<file path="src/rtl/cpu_branch_resolver_if.sv">
// Bus bundle for cpu_branch_resolver: request, result slot, flush and fetch lookup.
// master = pipeline/fetch side, slave = branch resolver.
interface cpu_branch_resolver_if #(
  parameter int XLEN = 32
);
  logic            flush;
  logic            in_valid;
  logic            in_ready;
  logic [2:0]      in_funct3;
  logic [XLEN-1:0] in_operand_a;
  logic [XLEN-1:0] in_operand_b;
  logic [XLEN-1:0] in_pc;
  logic [XLEN-1:0] in_offset;
  logic            in_predicted_taken;
  logic            out_valid;
  logic            out_ready;
  logic            out_taken;
  logic [XLEN-1:0] out_target;
  logic            out_mispredict;
  logic            out_illegal;
  logic [XLEN-1:0] out_pc;
  logic [XLEN-1:0] pred_pc;
  logic            pred_taken;

  modport master (
    output flush, in_valid, in_funct3, in_operand_a, in_operand_b, in_pc,
           in_offset, in_predicted_taken, out_ready, pred_pc,
    input  in_ready, out_valid, out_taken, out_target, out_mispredict,
           out_illegal, out_pc, pred_taken
  );

  modport slave (
    input  flush, in_valid, in_funct3, in_operand_a, in_operand_b, in_pc,
           in_offset, in_predicted_taken, out_ready, pred_pc,
    output in_ready, out_valid, out_taken, out_target, out_mispredict,
           out_illegal, out_pc, pred_taken
  );
endinterface

</file>
<file path="src/rtl/cpu_branch_resolver.sv">
// Execute-stage branch resolver: evaluates the funct3 condition, computes the
// next PC, flags mispredictions and holds the result in a one-entry valid/ready
// slot. With CPU_BRANCH_BHT_EN defined it also owns a 2-bit saturating branch
// history table trained on retired results and read combinationally by fetch;
// without it, prediction is static not-taken.
module cpu_branch_resolver #(
  parameter int XLEN        = 32,
  parameter int BHT_ENTRIES = 64
) (
  input  logic                  clk,
  input  logic                  rst_n,
  cpu_branch_resolver_if.slave  bus
);

  logic            accept;
  logic            out_hs;
  logic            cond_taken;
  logic            cond_illegal;
  logic [XLEN-1:0] res_target;
  logic            res_mispredict;

  logic            out_valid_q, out_valid_d;
  logic            out_taken_q;
  logic [XLEN-1:0] out_target_q;
  logic            out_mispredict_q;
  logic            out_illegal_q;
  logic [XLEN-1:0] out_pc_q;

  // Fetch lookup address is only partially decoded (or not at all without the BHT).
  logic            unused_pred_pc;
  assign unused_pred_pc = ^bus.pred_pc;

  assign bus.in_ready = ~out_valid_q | bus.out_ready;
  assign accept       = bus.in_valid & bus.in_ready & ~bus.flush;
  assign out_hs       = out_valid_q & bus.out_ready;

  // Branch condition decode; 010/011 are not branches and never resolve taken.
  always_comb begin
    cond_taken   = 1'b0;
    cond_illegal = 1'b0;
    case (bus.in_funct3)
      3'b000:  cond_taken = (bus.in_operand_a == bus.in_operand_b);
      3'b001:  cond_taken = (bus.in_operand_a != bus.in_operand_b);
      3'b100:  cond_taken = ($signed(bus.in_operand_a) <  $signed(bus.in_operand_b));
      3'b101:  cond_taken = ($signed(bus.in_operand_a) >= $signed(bus.in_operand_b));
      3'b110:  cond_taken = (bus.in_operand_a <  bus.in_operand_b);
      3'b111:  cond_taken = (bus.in_operand_a >= bus.in_operand_b);
      default: cond_illegal = 1'b1;
    endcase
  end

  // Next PC wraps modulo 2^XLEN; mispredict is fixed at accept time.
  assign res_target     = cond_taken ? (bus.in_pc + bus.in_offset)
                                     : (bus.in_pc + XLEN'(4));
  assign res_mispredict = cond_taken ^ bus.in_predicted_taken;

  // Slot occupancy: flush wins, a new accept refills, a handshake drains.
  always_comb begin
    out_valid_d = out_valid_q;
    if (bus.flush)   out_valid_d = 1'b0;
    else if (accept) out_valid_d = 1'b1;
    else if (out_hs) out_valid_d = 1'b0;
  end

  // Result slot registers; data only changes on accept so a stalled result stays put.
  always_ff @(posedge clk or negedge rst_n) begin
    if (!rst_n) begin
      out_valid_q      <= 1'b0;
      out_taken_q      <= 1'b0;
      out_target_q     <= '0;
      out_mispredict_q <= 1'b0;
      out_illegal_q    <= 1'b0;
      out_pc_q         <= '0;
    end else begin
      out_valid_q <= out_valid_d;
      if (accept) begin
        out_taken_q      <= cond_taken;
        out_target_q     <= res_target;
        out_mispredict_q <= res_mispredict;
        out_illegal_q    <= cond_illegal;
        out_pc_q         <= bus.in_pc;
      end
    end
  end

  assign bus.out_valid      = out_valid_q;
  assign bus.out_taken      = out_taken_q;
  assign bus.out_target     = out_target_q;
  assign bus.out_mispredict = out_mispredict_q;
  assign bus.out_illegal    = out_illegal_q;
  assign bus.out_pc         = out_pc_q;

`ifdef CPU_BRANCH_BHT_EN
  localparam int IDX_W = $clog2(BHT_ENTRIES);

  logic [1:0]       bht_q [BHT_ENTRIES];
  logic [1:0]       bht_d;
  logic             bht_we;
  logic [IDX_W-1:0] upd_idx;
  logic [IDX_W-1:0] pred_idx;

  // Train only on retired legal branches; a flush in the same cycle suppresses it.
  assign bht_we   = out_hs & ~out_illegal_q & ~bus.flush;
  assign upd_idx  = out_pc_q[IDX_W+1:2];
  assign pred_idx = bus.pred_pc[IDX_W+1:2];

  // Saturating counter step for the retiring branch's entry.
  always_comb begin
    bht_d = bht_q[upd_idx];
    if (out_taken_q) begin
      if (bht_q[upd_idx] != 2'b11) bht_d = bht_q[upd_idx] + 2'd1;
    end else begin
      if (bht_q[upd_idx] != 2'b00) bht_d = bht_q[upd_idx] - 2'd1;
    end
  end

  // Counter storage; reset brings every entry to weakly not-taken.
  always_ff @(posedge clk or negedge rst_n) begin
    if (!rst_n) begin
      for (int i = 0; i < BHT_ENTRIES; i++) bht_q[i] <= 2'b01;
    end else if (bht_we) begin
      bht_q[upd_idx] <= bht_d;
    end
  end

  // Lookup sees the pre-update value when fetch reads the entry being trained.
  assign bus.pred_taken = bht_q[pred_idx][1];
`else
  assign bus.pred_taken = 1'b0;
`endif

endmodule

</file>
<file path="src/flat_wrapper.sv">
// flat-port wrapper written by rule: the top's interface ports become plain ports
module cpu_branch_resolver_flat 
#(
  parameter int XLEN        = 32,
  parameter int BHT_ENTRIES = 64
)
  (clk, rst_n, bus_flush, bus_in_valid, bus_in_funct3, bus_in_operand_a, bus_in_operand_b, bus_in_pc, bus_in_offset, bus_in_predicted_taken, bus_out_ready, bus_pred_pc, bus_in_ready, bus_out_valid, bus_out_taken, bus_out_target, bus_out_mispredict, bus_out_illegal, bus_out_pc, bus_pred_taken);
  cpu_branch_resolver_if #(.XLEN(XLEN)) bus_i ();
  input  logic clk;
  input  logic rst_n;
  input wire logic [$bits(bus_i.flush)-1:0] bus_flush;
  input wire logic [$bits(bus_i.in_valid)-1:0] bus_in_valid;
  input wire logic [$bits(bus_i.in_funct3)-1:0] bus_in_funct3;
  input wire logic [$bits(bus_i.in_operand_a)-1:0] bus_in_operand_a;
  input wire logic [$bits(bus_i.in_operand_b)-1:0] bus_in_operand_b;
  input wire logic [$bits(bus_i.in_pc)-1:0] bus_in_pc;
  input wire logic [$bits(bus_i.in_offset)-1:0] bus_in_offset;
  input wire logic [$bits(bus_i.in_predicted_taken)-1:0] bus_in_predicted_taken;
  input wire logic [$bits(bus_i.out_ready)-1:0] bus_out_ready;
  input wire logic [$bits(bus_i.pred_pc)-1:0] bus_pred_pc;
  output wire logic [$bits(bus_i.in_ready)-1:0] bus_in_ready;
  output wire logic [$bits(bus_i.out_valid)-1:0] bus_out_valid;
  output wire logic [$bits(bus_i.out_taken)-1:0] bus_out_taken;
  output wire logic [$bits(bus_i.out_target)-1:0] bus_out_target;
  output wire logic [$bits(bus_i.out_mispredict)-1:0] bus_out_mispredict;
  output wire logic [$bits(bus_i.out_illegal)-1:0] bus_out_illegal;
  output wire logic [$bits(bus_i.out_pc)-1:0] bus_out_pc;
  output wire logic [$bits(bus_i.pred_taken)-1:0] bus_pred_taken;
  assign bus_i.flush = bus_flush;
  assign bus_i.in_valid = bus_in_valid;
  assign bus_i.in_funct3 = bus_in_funct3;
  assign bus_i.in_operand_a = bus_in_operand_a;
  assign bus_i.in_operand_b = bus_in_operand_b;
  assign bus_i.in_pc = bus_in_pc;
  assign bus_i.in_offset = bus_in_offset;
  assign bus_i.in_predicted_taken = bus_in_predicted_taken;
  assign bus_i.out_ready = bus_out_ready;
  assign bus_i.pred_pc = bus_pred_pc;
  assign bus_in_ready = bus_i.in_ready;
  assign bus_out_valid = bus_i.out_valid;
  assign bus_out_taken = bus_i.out_taken;
  assign bus_out_target = bus_i.out_target;
  assign bus_out_mispredict = bus_i.out_mispredict;
  assign bus_out_illegal = bus_i.out_illegal;
  assign bus_out_pc = bus_i.out_pc;
  assign bus_pred_taken = bus_i.pred_taken;
  cpu_branch_resolver #(.XLEN(XLEN), .BHT_ENTRIES(BHT_ENTRIES)) u_core (.clk(clk), .rst_n(rst_n), .bus(bus_i));
endmodule
</file>
<file path="config.mk">
export PLATFORM = ihp-sg13g2
export DESIGN_NAME = cpu_branch_resolver_flat
export DESIGN_NICKNAME = d
export VERILOG_FILES = /design/src/rtl/cpu_branch_resolver_if.sv /design/src/rtl/cpu_branch_resolver.sv /design/src/flat_wrapper.sv
export SDC_FILE = /design/constraint.sdc
export NUM_CORES = 1
export LEC_CHECK = 0
export BUFFER_PORTS_ARGS = -buffer_cell sg13g2_buf_4
export CORE_MARGIN = 24
export CORE_UTILIZATION = 45
export DETAILED_ROUTE_END_ITERATION = 16
export PLACE_DENSITY = 0.74
export SYNTH_ARGS = -nofsm -noshare
export SYNTH_HDL_FRONTEND = slang
export SYNTH_SLANG_ARGS = --single-unit
</file>
<file path="constraint.sdc">
create_clock -name clk -period 2.2 [get_ports clk]
set_clock_uncertainty 0.1 [all_clocks]
set_input_delay 0.11 -clock clk [delete_from_list [all_inputs] [get_ports clk]]
set_output_delay 0.11 -clock clk [all_outputs]
set_load 0.02 [all_outputs]
</file>
==> qor.log <==
qor: cells_and_area.drive_above_1_share 22.8%
qor: worst_setup_path.critical_path.startpoint_type input pin
qor: yosys.synth_ff_type sg13g2_dfrbpq_1
qor: timing.tightest_slew 0.400 ns
qor: die.tapCellCount 0
qor: timing.finalWorstSetupSlack -0.0925 ns
qor: timing.final_min_period_over_clock_period 104%
qor: worst_setup_path.path_buf_inv 3
qor: place.placedCellCount 1242
qor: global_route.number_of_global_route_vias_before_repair 7404
qor: yosys.post_synth_num_cell_types 35
qor: timing.fanout_violations 1
qor: global_route.grt_antenna_before_repair 0
qor: cells_and_area.diodes 0
qor: die.ios 239
qor: timing.fmax 0.436 GHz
qor: timing.drv_slew 0
qor: yosys.mappedNetlistArea 11500 sq um
qor: yosys.synth.area.mux_share 5.06%
qor: die.die_area 43100 sq um
qor: die.rows 41
qor: worst_setup_path.r2r-start u_core.bus.out_valid
qor: yosys.sequential_share_of_the_synthesized_area 29.0%
qor: timing.layout_min_cycle_time 2.29 ns
qor: worst_setup_path.setup.worst_path.end_class flop
qor: cells_and_area.postLayoutCoreUtil 70.5%
qor: yosys.yosys_warnings 1
qor: cells_and_area.num-nets-final 1468
qor: global_route.grt_use_total 9.56%
qor: worst_hold_path.worstHoldPathType in -> reg
qor: worst_setup_path.critical-path-max-stage-delay 0.25 ns
qor: worst_hold_path.holdCritStartpoint bus_in_pc[1]
qor: timing.grt_setup_unrepaired true
qor: yosys.synth.ff_latch_count 68
qor: cts.tritoncts_num_sinks 68
qor: power.p_leak 610 nW
qor: status.outcome finished with violations
qor: worst_setup_path.timing.critical_path.cells buf_8 -> xnor2_1 -> nand4_1 -> nor4_2 -> nand4_1 -> buf_2 -> nor4_2 -> a21oi_1 -> a221oi_1 -> a21oi_2 -> or4_1 -> buf_8 -> a21o_1 -> a221oi_1 -> xnor2_1 -> o21ai_1
qor: routing.dr_total_vias 7557
qor: routing.viasPerCell 5.77
qor: worst_setup_path.timing.critical_path.fanout_max 7
qor: worst_setup_path.timing.reg2reg.setup_slack 0.72 ns
qor: die.die-width 208 um
qor: global_route.grt.overflow.total 0
qor: cells_and_area.syn_to_final_growth 51.7%
qor: yosys.syn_inst 882
qor: timing.final-hold-violation-count 0
qor: die.fp.coreArea 24700 sq um
qor: timing.timing.final.setup_violations 15
qor: die.initial_utilization 46.5%
qor: global_route.grt_start_max_net_pins 17
qor: routing.drc_viols 0
qor: die.dieHeight 208 um
qor: yosys.synthXorXnorAreaFrac 8.73%
qor: cts.clockBufferDepth 2
qor: worst_setup_path.slowest_stage sg13g2_or4_1
qor: cts.worst_skew_pair.late_latency 0.29 ns
qor: place.gpl.final_weighted_congestion 0.560
qor: yosys.synth.net_count 1051
qor: worst_setup_path.timing.critical_path.arrival 2.36 ns
qor: worst_hold_path.min_delay_worst_endpoint u_core.bus.out_pc[1]
qor: cts.cts_inserted_buffers 17
qor: routing.routed_wire_length_per_instance 24.7 um
qor: place.buffer_ports.inserted 205
qor: power.ir_worst_vdd 5.73 mV
qor: yosys.synth_comb_area_leader simple AND/OR/NAND/NOR gates
qor: timing.holdWs 0.0277 ns
qor: worst_setup_path.worstSetupPathType in -> reg
qor: cells_and_area.fillers 1199
qor: worst_hold_path.min_delay_path_depth 3
qor: cts.h-tree-depth 4
qor: routing.detail-route-antenna-nets 0
qor: timing.max-slew-margin-rel 84.0%
qor: power.powerDensity 293 nW/um^2
qor: cells_and_area.layout.cells.non_filler 1309
qor: yosys.synth.avg_cell_area 13.0 sq um
qor: status.failed_checks max-fanout violations, negative setup slack
qor: worst_setup_path.critical_path.top_delay_family simple AND/OR/NAND/NOR gates
qor: worst_setup_path.ff2ff_path_depth 7
qor: cts.root_buffer sg13g2_buf_8
qor: routing.drt_first_pass_iters 5
qor: flow_run.max_cap_viol_count 0
qor: yosys.synth-compound-area-share 17.5%
qor: place.dp.final_hpwl 26900 um
qor: cts.path_clk_slew 0.03 ns
qor: worst_setup_path.crit-reg2reg-capture u_core.bus.out_pc[3]
qor: yosys.synth_simple_gate_area_share 31.4%
qor: routing.detail_route.iter0.violations 543
qor: routing.wirelength 32300 um
qor: worst_setup_path.crit_required 2.27 ns
qor: cts.tritoncts done
qor: global_route.grt_first_pass_wirelength 48100 um
[area by class of cell]
| cell class | instances | area (sq um) | area share [%] |
|---|---|---|---|
| Clock buffer | 17 | 749 | 4.31 |
| Clock inverter | 12 | 65.3 | 0.375 |
| Tie cell | 1 | 7.26 | 0.0417 |
| Sequential cell | 68 | 3330 | 19.1 |
| Inverter | 49 | 267 | 1.53 |
| Timing Repair Buffer | 469 | 5610 | 32.3 |
| Multi-Input combinational cell | 693 | 7370 | 42.3 |
[cells in the final DEF, fill, tap and decap left out, drive strengths merged, types with 22 or more instances in the layout]
master  synthesis  layout
and2           25      25
a21oi          44      44
nor4           23      23
nor2           61      61
a221oi         27      27
buf            71     468
nor2b          34      34
nand3          28      28
nand2          97      97
dfrbpq         68      68
inv            49      61
nor3           28      28
xor2           22      22
mux2           32      32
o21ai         100     100
xnor2          47      47
nand2b         31      31
[repair_timing]
item / in CTS / in global routing
resized for setup: 1 / 71
hold buffers: 18 / 0
hold endpoints to repair: 24 / 0
setup buffers: 1 / 20
endpoints found under the setup margin: 6 / 33
pin swaps: 2 / 74
[synth_stat cells, types with 31 or more instances]
master             n  area, sq um
sg13g2_nor2_1     59          428
sg13g2_mux2_1     32          581
sg13g2_buf_1      53          385
sg13g2_dfrbpq_1   68         3330
sg13g2_a21oi_1    43          390
sg13g2_xnor2_1    47          682
sg13g2_inv_1      49          267
sg13g2_o21ai_1   100          907
sg13g2_nor2b_1    34          308
sg13g2_nand2b_1   31          281
sg13g2_nand2_1    96          697
[flip-flops by register name (all words and copies together) (netlist names)]
register	count
u_core.bus.out_target	32
u_core.bus.out_taken	1
u_core.bus.out_illegal	1
u_core.bus.out_mispredict	1
u_core.bus.out_pc	32
u_core.bus.out_valid	1
[through the flow]
stage | TNS [ns] | total power, W | area, sq um | worst slack [ns]
floorplan | -0.0729 | 0.00272 | 11500 | -0.0441
global placement | -7.45 | 0.00339 | 15500 | -0.301
detailed placement | -9.23 | 0.00341 | 15500 | -0.365
CTS | 0 | 0.00501 | 16700 | 0.00434
global route | -4.08 | 0.00531 | 17400 | -0.203
finish | -0.574 | 0.00509 | 17400 | -0.0925
[power by group]
group	total, W	switching [W]	internal, W
Combinational	0.00150	0.000707	0.000789
Sequential	0.00203	0.0000887	0.00195
Clock	0.00156	0.000460	0.00110
[cell families after synthesis]
family,count (synthesis)
simple gates,395
mux,32
buf+inv,120
compound gates,197
other cells,1
xor+xnor,69
flops,68
[worst max-delay path by stage]
stage | from | endpoint | cells after the start | slack, ns
3_3_place_gp | bus_in_operand_b[28] | u_core.bus.out_target[3] | 16 | -0.30
2_1_floorplan | bus_in_operand_b[28] | u_core.bus.out_target[3] | 16 | -0.04
3_5_place_dp | bus_in_operand_b[24] | u_core.bus.out_target[3] | 15 | -0.37
6_report | bus_in_operand_a[25] | u_core.bus.out_target[3] | 16 | -0.09
5_1_grt | bus_in_operand_a[25] | u_core.bus.out_target[31] | 18 | -0.20
4_1_cts | bus_in_operand_a[30] | u_core.bus.out_target[3] | 16 | 0.004
[per-layer routing]
layer	vias up	share of wire, %	wire length (um)	track usage [%]
Metal2	3382	53	17100	23.8
Metal5	-	0.028	9	0
Metal3	197	44	14100	15.4
Metal4	4	3.3	1070	0
Metal1	3974	-	-	-
[worst register-to-register path, stage delays in order, from the launching register on]
cell and delay (ns):
sg13g2_dfrbpq_1 0.19, sg13g2_nand2b_1 0.13, sg13g2_nand2_1 0.20, sg13g2_buf_1 0.20, sg13g2_buf_1 0.15, sg13g2_buf_1 0.19, sg13g2_nand2_1 0.12, sg13g2_o21ai_1 0.06
(Power assumes the default switching activity.)
